**config.mk**
```make
export PLATFORM = asap7
export DESIGN_NAME = level_req_queue
export DESIGN_NICKNAME = d
export VERILOG_FILES = /design/src/rtl/level_req_queue.sv
export SDC_FILE = /design/constraint.sdc
export NUM_CORES = 1
export LEC_CHECK = 0
export BUFFER_PORTS_ARGS = -buffer_cell BUFx2_ASAP7_75t_R
export CAP_MARGIN = 10
export CORE_ASPECT_RATIO = 0.7
export CORE_MARGIN = 1
export CORE_UTILIZATION = 45
export CORNER = TC
export DETAILED_ROUTE_END_ITERATION = 8
export GPL_TIMING_DRIVEN = 0
export PLACE_DENSITY = 0.77
export SETUP_SLACK_MARGIN = 30.0
export SYNTH_ARGS = -nofsm -noshare
export SYNTH_HDL_FRONTEND = slang
export SYNTH_SLANG_ARGS = --single-unit
```
**constraint.sdc**
```tcl
# times in ps, capacitances in fF
create_clock -name clk -period 400 [get_ports clk]
set_input_delay 20 -clock clk [delete_from_list [all_inputs] [get_ports clk]]
set_output_delay 20 -clock clk [all_outputs]
set_load 1 [all_outputs]
```
**src/rtl/level_req_queue.sv**
```systemverilog
// level_req_queue: per-level pending counters feeding an external priority
// encoder, plus a single-entry issue register toward the level logic.
// Upstream offers are counted per heap level; the encoder picks a level from
// pend and the chosen operation is moved into the issue register.
module level_req_queue #(
    parameter int unsigned LEVELS = 4,
    parameter int unsigned CNT_W  = 4,
    localparam int unsigned LW    = $clog2(LEVELS) + 1
) (
    input  logic          clk,
    input  logic          rst_n,

    input  logic          req_valid,
    input  logic [LW-1:0] req_level,
    output logic          req_ready,

    output logic [LEVELS:0] pend,
    input  logic [LW-1:0] sel,
    input  logic          sel_idle,

    output logic          iss_valid,
    output logic [LW-1:0] iss_level,
    input  logic          iss_ready,

    output logic          err
);

    localparam logic [LW-1:0]    MaxLevel = LW'(LEVELS);
    localparam logic [CNT_W-1:0] CntMax   = {CNT_W{1'b1}};

    logic [CNT_W-1:0] cnt_q [LEVELS+1];
    logic [CNT_W-1:0] cnt_d [LEVELS+1];

    logic          iss_valid_q, iss_valid_d;
    logic [LW-1:0] iss_level_q, iss_level_d;
    logic          err_q, err_d;

    logic [CNT_W-1:0] req_cnt;
    logic [CNT_W-1:0] sel_cnt;
    logic             req_in_range;
    logic             sel_in_range;
    logic             accept;
    logic             issue_free;
    logic             try_load;
    logic             load;

    // Counter lookup for the offered level and the encoder-selected level.
    // Done as an explicit mux so out-of-range indices read as zero.
    always_comb begin
        req_cnt = '0;
        sel_cnt = '0;
        pend    = '0;
        for (int i = 0; i <= int'(LEVELS); i++) begin
            if (req_level == LW'(i)) begin
                req_cnt = cnt_q[i];
            end
            if (sel == LW'(i)) begin
                sel_cnt = cnt_q[i];
            end
            pend[i] = (cnt_q[i] != '0);
        end
    end

    // Handshake decode: accept from upstream, load into the issue register.
    always_comb begin
        req_in_range = (req_level <= MaxLevel);
        sel_in_range = (sel <= MaxLevel);
        // Out-of-range offers are always taken (and flagged) so upstream never stalls.
        req_ready    = !req_in_range || (req_cnt != CntMax);
        accept       = req_valid && req_ready;
        issue_free   = !iss_valid_q || iss_ready;
        try_load     = !sel_idle && issue_free;
        load         = try_load && sel_in_range && (sel_cnt != '0);
    end

    // Counter next state: increment on accept, decrement on load; both cancel.
    always_comb begin
        for (int i = 0; i <= int'(LEVELS); i++) begin
            cnt_d[i] = cnt_q[i];
            if (accept && req_in_range && (req_level == LW'(i))) begin
                if (!(load && (sel == LW'(i)))) begin
                    cnt_d[i] = cnt_q[i] + 1'b1;
                end
            end else if (load && (sel == LW'(i))) begin
                cnt_d[i] = cnt_q[i] - 1'b1;
            end
        end
    end

    // Issue register and sticky error next state.
    always_comb begin
        iss_valid_d = iss_valid_q;
        iss_level_d = iss_level_q;
        err_d       = err_q;
        if (load) begin
            iss_valid_d = 1'b1;
            iss_level_d = sel;
        end else if (iss_valid_q && iss_ready) begin
            iss_valid_d = 1'b0;
        end
        // Bad offer level, or encoder pointing at an empty/invalid level.
        if ((accept && !req_in_range) || (try_load && !load)) begin
            err_d = 1'b1;
        end
    end

    // State registers; reset clears everything without waiting for an edge.
    always_ff @(posedge clk or negedge rst_n) begin
        if (!rst_n) begin
            for (int i = 0; i <= int'(LEVELS); i++) begin
                cnt_q[i] <= '0;
            end
            iss_valid_q <= 1'b0;
            iss_level_q <= '0;
            err_q       <= 1'b0;
        end else begin
            for (int i = 0; i <= int'(LEVELS); i++) begin
                cnt_q[i] <= cnt_d[i];
            end
            iss_valid_q <= iss_valid_d;
            iss_level_q <= iss_level_d;
            err_q       <= err_d;
        end
    end

    assign iss_valid = iss_valid_q;
    assign iss_level = iss_level_q;
    assign err       = err_q;

endmodule

```
Yosys cells after proc, flatten, opt, wreduce, memory -nomap -nowiden
Cells that the tools add are included.

cells by class
  equality and inequality tests = 14
  divide/modulo/power cells = 0
  add/sub/neg operators = 10
  order comparisons = 2
  $mul = 0
  reduce and logical (&&, ||, !) cells = 44
  bitwise gates (word level) = 0
  shifts and indexed selects = 0
  mux-type cells = 27

operator list
  operator                                           count
  two-way mux 4 bit                                  25
  nonzero test 4 bit                                 6
  adder 4 x 1 -> 4 bit (second input constant)       5
  subtractor 4 x 1 -> 4 bit (second input constant)  5
  logical AND 1 bit                                  18
  == test 3 x 2 -> 1 bit (second input constant)     4
  nonzero test 2 bit                                 6
  != test 2 bit (second input constant)              5
  AND reduction 2 bit                                5
  == test 3 x 1 -> 1 bit (second input constant)     2
  == test 3 bit (second input constant)              2
  <= comparator 3 bit (second input constant)        2
  logical NOT 3 bit                                  2
  logical NOT 1 bit                                  4
  != test 4 bit (second input constant)              1
  logical OR 1 bit                                   3
  two-way mux 1 bit                                  2

storage, ports and cells
  input bits = 11
  memory bits (writable) = 0
  ROM bits = 0
  memories = 0
  logic and storage cells = 105
  register bits = 25
  latch bits = 0
  output and inout port bits = 11

Longest topological paths before layout
Gate-level depths: netlist of the first run.

  depth after elaboration = 13
  depth in mapped cells = 12
  gate-level depth less buffers = 11

Worst setup path before layout of the first run
OpenSTA, ideal clock, no wires.

  path type = register to register
  start point = reg cnt_q[5] in the netlist's numbering
  end point = reg cnt_q[18] in the netlist's numbering
  setup slack = 19.1 ps
  data arrival time = 352.7 ps
  required time = 371.8 ps
  stages on the path, launching flop included = 12
  cell sequence = DFFASRHQNx1 AND2x2 AO21x1 OA21x2 AO221x2 NOR2x2 OR5x2 INVx4 FAx1 AND3x1 AO21x2 XNOR2x1

between the ends
  longest elaborated chain between the ends = 9

RTL lines
  what                                                           RTL line  RTL
  from (decl)                                                    31        logic [CNT_W-1:0] cnt_q [LEVELS+1];
  from (signal, indexed assignment)                              118       cnt_q[i] <= cnt_d[i];
  two-way mux 4 bit (2 in a row)                                 54        if (req_level == LW'(i)) begin
  != test 4 bit                                                  69        req_ready = !req_in_range || (req_cnt != CntMax);
  logical OR 1 bit                                               69
  logical AND 1 bit                                              70        accept = req_valid && req_ready;
  logical AND 1 bit (2 in a row)                                 80        if (accept && req_in_range && (req_level == LW'(i))) begin
  != test 2 bit (no line) or nonzero test 2 bit (tied branches)  --
  AND reduction 2 bit (no line)                                  --

Parallel ways exist; a longest one is shown, timed or not.
A chain may end at the register's enable or synchronous reset.

Worst setup path in the final report of the first run
  start point = reg cnt_q[11] in the netlist's numbering
  end point = reg cnt_q[18] in the netlist's numbering

between the ends
  longest elaborated chain between the ends = 10

RTL lines
  what                                                           RTL line
  two-way mux 4 bit (3 in a row)                                 54
  != test 4 bit                                                  69
  logical OR 1 bit                                               69
  logical AND 1 bit                                              70
  logical AND 1 bit (2 in a row)                                 80
  != test 2 bit (no line) or nonzero test 2 bit (tied branches)  --
  AND reduction 2 bit (no line)                                  --

Parallel ways exist; a longest one is shown, timed or not.

==> out/qor.yml, run 1 <==
outcome: "finished clean"
worstSetupPathType: "flip-flop to flip-flop"
synth_seq_area_share_pct: 35.8
crit_path_max_fanout: 6
fin_area_um2: 32.9
utilization_pct: 58.0
cts.sinks: 25
synth_common_cells: "25 x DFFASRHQNx1, 20 x AO21x1, 15 x INVx1, 15 x NOR2x1, 12 x XNOR2x2"
min_path_type: "input pin to flip-flop"
die_h_um: 8.42
syn_avg_cell_area_um2: 0.139
power.total_mw: 0.357
cts_root_buf: "BUFx2"
grt-ovfl-total: 0
holdWs_ps: 2.11
leakage_nw: 25.1
nets: 279
post-route-drc-count: 0
rows: 23
cts_max_path_buffers: 2
hold_depth: 3
vias_per_cell: 6.58
dr.pass1.iters: 4
ios: 22
fin_crit_sh_pct: 91.9
worstPathArrival_ps: 401
yosysMostFrequentCell: "DFFASRHQNx1"
clkLatencyLatePin_ps: 52
numPortBuffers: 17
grt_pass1_vias: 1807
gp_congestion: 0.508
syn_inst: 190
grt_max_degree: 26
drt_wl_total_um: 529
power_density_nw_per_um2: 10900
maxCapViolations: 0
grt_usage_pct: 6.92
rsz0062_at_grt: "true"
detail_route.wl_per_cell_um: 1.72
vias: 2027
synth_top_area_share_pct: 35.8
finalSetupViolations: 0
clock_skew_ps: 4.94
r2r_cells: 11
clkTransAtPathRegs_ps: 46
multiInputGateArea_um2: 15.3
syn_area_um2: 26.5
regArea_um2: 9.48
place_hpwl_um: 384
slew_headroom_pct: 64.4
dieArea_um2: 94.0
fill_cells: 327
cts_tree: "built"
yosysUniqueCellTypes: 40
fp.dieW_um: 11.2
start_util_pct: 46.7
required_ps: 433
grt_pass1_wl_um: 831
cts_buffers: 3
ir_drop_uv: 4220
post-route-min-period_ps: 368
end_kind: "flip-flop"
worstMarginPinSlew_ps: 114
diodes: 0
yosysWarnings: 1
tns_ps: 0
hold_viol: 0
htree_levels: 1
drive_gt1_share_pct: 40.8
synthTopCellsByArea: "DFFASRHQNx1 36%, XNOR2x2 7.3%, AO21x1 6.6%, NOR2x1 5.0%, FAx1 3.9%"
area_growth_pct: 24.1
clock.fmax_mhz: 2720
ys_seq_elements: 25
antenna_left: 0
postSynth.asyncResetShare_pct: 100
cp-start-kind: "flip-flop"
yosysTopAreaCell: "DFFASRHQNx1"
core_um2: 56.7
placed_cell_area_um2: 30.1
drtIter0Drc: 21
slew_viol_final: 0
dominantRegCellSynth: "DFFASRHQNx1"
==> through the flow <==
step	setup slack, ps	cells
3_3_place_gp	7.50	277
2_1_floorplan	24.1	214
3_5_place_dp	8.46	277
4_1_cts	30.7	301
5_1_grt	23.7	308
6_report	32.3	308
==> cell families after synthesis <==
group / synth area share, %
flip-flops: 35.8
buffers and inverters: 6.55
adder cells (fa/ha/maj): 3.85
XOR/XNOR: 9.25
AND/OR/NAND/NOR: 27.4
AO/OA/AOI/OAI: 17.1
other: 0.165
==> timing repair <==
item / in CTS / in global routing
pin swaps: 5 / 11
endpoints found under the hold margin: 29 / 0
gates cloned: 0 / 0
hold buffers: 6 / 0
resized for setup: 0 / 3
setup endpoints to repair: 6 / 6
setup buffers: 14 / 7
==> power breakdown <==
part	total (mW)	internal (mW)	switching, mW	leakage [nW]
logic	0.167	0.0943	0.0730	20.0
registers	0.148	0.112	0.0354	4.60
clock network	0.0420	0.0183	0.0237	0.512
==> state kept, by name, indices dropped and copies added (netlist names) <==
signal,cells
cnt_q,20
iss_level,3
err,1
iss_valid,1
==> final timing paths <==
path	start	endpoint	slack [ps]
max in group asynchronous	rst_n	cnt_q[9]	363
worst max-delay path	cnt_q[11]	cnt_q[18]	32
min in group asynchronous	rst_n	cnt_q[18]	9
worst max register to register	cnt_q[11]	cnt_q[18]	32
worst min-delay path	sel[2]	iss_level[2]	2
worst min register to register	iss_level[2]	iss_level[2]	56
==> cell usage in the layout, fill, tap and decap left out, types with 2 or more instances in the layout <==
master / n
BUFx2: 28
DFFASRHQNx1: 25
TIEHIx1: 25
BUFx3: 23
AO21x1: 19
INVx1: 15
NOR2x1: 15
XNOR2x2: 12
AND2x2: 10
OR3x1: 8
AND4x1: 8
AND3x1: 8
INVx3: 5
NAND2x1: 5
OR2x2: 5
AND5x1: 5
FAx1: 5
OR4x1: 3
OA21x2: 3
OR4x2: 3
OR5x1: 3
AOI21x1: 3
OAI22x1: 3
AO21x2: 3
XNOR2x1: 3
BUFx6f: 2
==> critical path, cell delays in order (launching register included) <==
cell and delay, ps:
DFFASRHQNx1 69, AND2x2 25, AO21x1 23, OA221x2 36, AO221x2 39, NOR2x2 18
OR5x2 31, INVx4 9, FAx1 28, AND3x1 31, AO21x2 18, XNOR2x1 21
==> area by class of cell <==
cell class | count | share of cell area (%)
multi-input cells | 136 | 46.4
tie cells | 25 | 3.33
inverters | 22 | 3.55
clock buffers | 4 | 1.29
well taps | 46 | 4.08
flip-flops and latches | 25 | 28.8
repair buffers | 44 | 10.7
plain buffers | 6 | 1.86
==> layer usage <==
metal  routed length, um  share of wire (%)  vias to the layer above  GRT usage (%)
M1                     -                  -                      775              -
M2                   220                 42                     1118           17.5
M3                   245                 46                      125           12.9
M4                    57                 11                        9           2.46
M5                     6                1.1                        0          0.979
M6                     0                  0                        0              0
M7                     0                  0                        -              0
(Power assumes the default switching activity.)
==> run 2: changes to the inputs <==
--- a/config.mk
+++ b/config.mk
@@ -5,6 +5,7 @@
 export SDC_FILE = /design/constraint.sdc
 export NUM_CORES = 1
 export LEC_CHECK = 0
+export ABC_AREA = 1
 export BUFFER_PORTS_ARGS = -buffer_cell BUFx2_ASAP7_75t_R
 export CAP_MARGIN = 10
 export CORE_ASPECT_RATIO = 0.7
@@ -13,7 +14,8 @@
 export CORNER = TC
 export DETAILED_ROUTE_END_ITERATION = 8
 export GPL_TIMING_DRIVEN = 0
-export PLACE_DENSITY = 0.77
+export HOLD_SLACK_MARGIN = 6.0
+export PLACE_DENSITY_LB_ADDON = 0.3
 export SETUP_SLACK_MARGIN = 30.0
 export SYNTH_ARGS = -nofsm -noshare
 export SYNTH_HDL_FRONTEND = slang
==> run 2 against run 1 <==
Sequential cell count unchanged. Final cell count grew 36%. Synthesized cell count is 43% higher. Total power grew 34%. Core utilization increased by 1.6 points. Clock skew grew 0.38 ps. First-iteration DRC count increased by 81%. Critical endpoint is now cnt_q[6]. Largest cell class unchanged.
==> out/qor.yml, run 2 <==
outcome: "finished clean"
slowest_delay_ps: 83
grt_pass1_vias: 2246
cts_root_buf: "BUFx2"
vias: 2490
hold_viol: 0
hold_depth: 4
cts_max_path_buffers: 2
postSynth.asyncResetShare_pct: 100
cp-start-kind: "flip-flop"
diodes: 0
crit_start: "cnt_q[17]"
comb_power_share_pct: 60.3
final_cell_mix: "44 x INVx1, 38 x NAND2x1, 37 x BUFx3, 32 x BUFx2, 26 x OAI21x1"
regMostFlops: "cnt_q"
vias_per_cell: 5.96
power.total_mw: 0.479
finalSetupViolations: 0
post-route-min-period_ps: 367
end_kind: "flip-flop"
fin_crit_sh_pct: 91.8
syn_area_um2: 34.6
pwr-share-seq_pct: 32.6
worstSetupPathType: "flip-flop to flip-flop"
place_hpwl_um: 500
clock.fmax_mhz: 2720
timing.rr.end: "cnt_q[6]"
worstMarginPinSlew_ps: 110
wl_m3_um: 320
dr.pass1.iters: 3
crit_path_max_fanout: 5
min_to: "iss_level[2]"
slew_viol_final: 0
synth_common_cells: "55 x INVx1, 40 x NAND2x1, 26 x OAI21x1, 25 x DFFASRHQNx1, 25 x NAND3x1"
slew_headroom_pct: 65.7
synthTopCellsByArea: "DFFASRHQNx1 27%, NAND3x1 12%, NAND2x1 10%, OAI21x1 8.8%, INVx1 7.0%"
regArea_um2: 9.48
cts_tree: "built"
cts.sinks: 25
wl_m4_um: 51
rsz0062_at_grt: "true"
clkLatencyLatePin_ps: 52
reg2reg_slack_ps: 33
wirelength_m2_um: 268
holdWs_ps: 4.98
clkTransAtPathRegs_ps: 45
numPortBuffers: 19
start_util_pct: 47.3
detail_route.wl_per_cell_um: 1.57
clock_power_share_pct: 7.1
switching_share_pct: 44.2
clock_skew_ps: 5.31
grt_usage_pct: 6.98
die_h_um: 9.34
grt_pass1_wl_um: 1050
fp.dieW_um: 12.5
leakage_nw: 32.6
post-route-drc-count: 0
ys_seq_elements: 25
multiInputGateArea_um2: 22.4
min_path_type: "input pin to flip-flop"
htree_levels: 1
largest_reg_flops: 20
yosysWarnings: 1
drive_gt1_share_pct: 33.1
grt-ovfl-total: 0
synth_seq_area_share_pct: 27.4
nets: 383
cts_buffers: 3
power_density_nw_per_um2: 11000
fill_cells: 366
mostFrequentLayoutCell: "INVx1"
yosysTopAreaCell: "DFFASRHQNx1"
crit_path_frequent_cell: "NAND2x1"
utilization_pct: 59.6
r2r_cells: 14
rows: 26
place_inst: 367
p_int_mw: 0.267
antenna_left: 0
crit_slowest_cell: "DFFASRHQNx1"
grt_max_degree: 26
dominantRegCellSynth: "DFFASRHQNx1"
worstPathArrival_ps: 404
syn_inst: 272
yosysUniqueCellTypes: 31
drtIter0Drc: 38
syn_avg_cell_area_um2: 0.127
switching_power_mw: 0.212
synth_top_area_share_pct: 27.4
maxCapViolations: 0
timing.rr.start: "cnt_q[17]"
worstHoldStart: "sel[2]"
gp_congestion: 0.565
worstPathCellList: "INVx1 > NAND3x1 > NAND2x1 > INVx1 > NAND2x1 > NAND2x1 > OAI21x1 > BUFx6f > NOR2x2 > FAx1 > OAI21x1 > INVx1 > OAI21x1 > NAND2x1"
core_um2: 73.2
drt_wl_total_um: 656
dieArea_um2: 117
ios: 22
area_growth_pct: 26.0
final_cells: 418
tns_ps: 0
required_ps: 437
yosysMostFrequentCell: "INVx1"
ir_drop_uv: 3340
[run 2: cell count changes after synthesis, moves of 6 or more]
| cell | before | now |
|---|---|---|
| INVx1 | 15 | 55 |
| OR3x1 | 8 | 2 |
| NAND3x1 | 0 | 25 |
| NAND2x1 | 5 | 40 |
| XNOR2x2 | 12 | 2 |
| NOR2x2 | 1 | 7 |
| OAI21x1 | 1 | 26 |
| AO21x1 | 20 | 5 |
| NOR2x1 | 15 | 24 |
[run 2: metal layers]
metal / track usage, % / share of wire [%] / vias up
M1: - / - / 996
M2: 17.5 / 41 / 1373
M3: 13.2 / 49 / 105
M4: 2.06 / 7.8 / 16
M5: 1.22 / 2.3 / 0
M6: 0 / 0 / 0
M7: 0 / 0 / -
[run 2: worst max-delay path by stage]
| stage | to |
|---|---|
| floorplan | cnt_q[2] |
| global placement | cnt_q[18] |
| detailed placement | cnt_q[2] |
| CTS | cnt_q[18] |
| global route | cnt_q[6] |
| finish | cnt_q[6] |
[run 2: cell type report]
class / instances / area share [%]
buffer: 3 / 1.54
clock buffer: 4 / 0.669
multi-input combinational: 185 / 51.3
tie: 25 / 2.51
timing repair buffer: 66 / 12.4
inverter: 58 / 6.39
tap: 52 / 3.48
sequential: 25 / 21.7
[run 2: worst max-delay path, delay by kind of cell, from the launching register on]
family | cells | cell delay (ps)
adders and majority gates | 1 | 40
DFF | 1 | 83
AOI/OAI and AO/OA | 3 | 56
buffers and inverters | 4 | 78
and+or+nand+nor | 6 | 88
[run 2: cells by family after synthesis]
family                   share of synthesized area, %
AND/OR/NAND/NOR                                  39.4
AO/OA/AOI/OAI                                    14.8
flip-flops                                       27.4
adder cells (fa/ha/maj)                          2.95
other                                           0.126
XOR/XNOR                                         5.77
buffers and inverters                            9.52
[run 2: power groups by stage]
stage / clock network (mW) / registers [mW] / logic, mW
floorplan: 0 / 0.165 / 0.187
global placement: 0 / 0.170 / 0.210
detailed placement: 0 / 0.171 / 0.212
CTS: 0.0341 / 0.160 / 0.246
global route: 0.0361 / 0.159 / 0.302
finish: 0.0342 / 0.156 / 0.289
[run 2: per-stage QoR]
stage          area, um^2  setup WS (ps)
2_1_floorplan        35.7           22.5
3_3_place_gp         38.6          -8.96
3_5_place_dp         38.6          -13.8
4_1_cts              41.5           25.9
5_1_grt              43.6           23.2
6_report             43.6           32.8
[run 2: repair_timing]
action                                  in CTS  in global routing
resized for setup                            7                 12
endpoints found under the hold margin       29                  0
pin swaps                                   12                 10
hold buffers                                 9                  0
endpoints found under the setup margin      15                 13
gates cloned                                 0                  0
setup buffers                               19                 19
==> run 3: changes to the inputs <==
==> constraint.sdc (replaced) <==
# times in ps, capacitances in fF
create_clock -name clk -period 400 [get_ports clk]
set_input_delay 80 -clock clk [delete_from_list [all_inputs] [get_ports clk]]
set_output_delay 80 -clock clk [all_outputs]
set_load 1 [all_outputs]
==> run 3 against run 2 <==
Largest power group unchanged. First-iteration DRC count increased by 21%. Clock power decreased by 3%. Fmax decreased by 0.20%. Total power decreased by 3.2%. Final cell count decreased by 3.6%. Combinational power decreased by 5%. Global-route usage increased by 0.16 points. Clock skew increased by 0.30 ps.
==> out/qor.yml, run 3 (synthesized netlist as in run 2, its figures left out) <==
outcome: "finished clean"
grt_max_degree: 26
worstPathArrival_ps: 401
core_um2: 73.2
dieArea_um2: 117
required_ps: 433
largest_reg_flops: 20
fin_area_um2: 42.0
worstPathCellList: "BUFx3 > INVx2 > NOR2x2 > NAND2x2 > NOR2x1 > NOR2x1 > NAND2x1 > NAND2x1 > OAI21x1 > BUFx6f > NOR2x1 > FAx1 > BUFx3 > AOI21x1 > OAI21x1 > NAND2x1"
detail_route.wl_per_cell_um: 1.59
die_h_um: 9.34
final_cell_mix: "47 x INVx1, 39 x NAND2x1, 31 x BUFx3, 26 x OAI21x1"
cts_max_path_buffers: 2
fill_cells: 396
rsz0062_at_grt: "true"
power_density_nw_per_um2: 11000
cp-start-kind: "input pin"
pre_cts_ws_ps: -71.1
slew_headroom_pct: 64.6
crit_slowest_cell: "FAx1"
tns_ps: 0
dr.pass1.iters: 3
grt_usage_pct: 7.14
slew_viol_final: 0
clock_skew_ps: 5.61
htree_levels: 1
vias_per_cell: 5.99
drt_wl_total_um: 641
clock.fmax_mhz: 2720
cts_tree: "built"
worstSetupPathType: "input pin to flip-flop"
cts.sinks: 25
drive_gt1_share_pct: 27.9
vias: 2415
ir_drop_uv: 3870
start_util_pct: 47.3
area_growth_pct: 21.5
diodes: 0
grt_pass1_wl_um: 1070
fp.dieW_um: 12.5
leakage_nw: 30.7
clkTransAtPathRegs_ps: 45
finalSetupViolations: 0
numPortBuffers: 19
setup_slack_ps: 32.1
place_hpwl_um: 498
cts_buffers: 3
r2r_cells: 14
min_path_type: "input pin to asynchronous set/reset pin"
crit_path_max_fanout: 5
slowest_delay_ps: 33
drtIter0Drc: 46
post-route-drc-count: 0
grt_pass1_vias: 2265
nets: 368
ios: 22
grt-ovfl-total: 0
clkLatencyLatePin_ps: 52
regMostFlops: "cnt_q"
maxCapViolations: 0
rows: 26
mostFrequentLayoutCell: "INVx1"
end_kind: "flip-flop"
placed_cell_area_um2: 38.5
gp_congestion: 0.591
antenna_left: 0
fin_crit_sh_pct: 92.0
post-route-min-period_ps: 368
worstMarginPinSlew_ps: 113
hold_viol: 0
cts_root_buf: "BUFx2"
==> run 3: report_power, final <==
| part | internal, mW | switching [mW] | leakage (nW) |
|---|---|---|---|
| clock network | 0.0103 | 0.0231 | 0.273 |
| registers | 0.119 | 0.0365 | 4.48 |
| logic | 0.128 | 0.147 | 25.9 |
==> run 3: final timing paths <==
check                           slack (ps)          from        end
worst max-delay path                    32  req_level[1]   cnt_q[6]
worst min-delay path                    36         rst_n  cnt_q[16]
worst max register to register          36     cnt_q[19]   cnt_q[6]
worst min register to register          61      cnt_q[7]   cnt_q[7]
max in group asynchronous              334         rst_n   cnt_q[5]
min in group clk                        45     iss_ready  iss_valid
==> run 3: timing repair <==
action,4_1_cts,5_1_grt
hold buffers,0,0
gates resized for setup,5,7
setup endpoints to repair,14,10
pin swaps,11,6
setup buffers,23,9
==> run 3: layout make-up <==
type	count	area (um^2)	share of cell area, %
Buffer	3	0.642	1.53
Clock buffer	4	0.292	0.693
Inverter	58	2.74	6.52
Multi-Input combinational cell	185	22.0	52.3
Sequential cell	25	9.48	22.5
Tap cell	52	1.52	3.61
Tie cell	25	1.09	2.60
Timing Repair Buffer	51	4.32	10.3
==> run 3: layer usage <==
layer	GRT usage, %	wire (um)
M2	18.7	276
M3	13.1	301
M4	2.03	54
M5	0.972	9
M6	0	0
M7	0	0
==> run 3: metrics by stage <==
step           std cells  total power [mW]  utilization (%)  hold WS (ps)
3_3_place_gp         367             0.380             52.7          61.0
3_5_place_dp         367             0.385             52.7          63.6
2_1_floorplan        296             0.352                -          58.7
4_1_cts              394             0.447             56.2          37.7
5_1_grt              403             0.483             57.5          38.2
6_report             403             0.464             57.5          36.4
==> run 3: critical path, delay by kind of cell <==
family / cells / cell delay [ps]
adder cells (fa/ha/maj): 1 / 33
AND/OR/NAND/NOR: 8 / 148
buffers and inverters: 4 / 91
AO/OA/AOI/OAI: 3 / 41
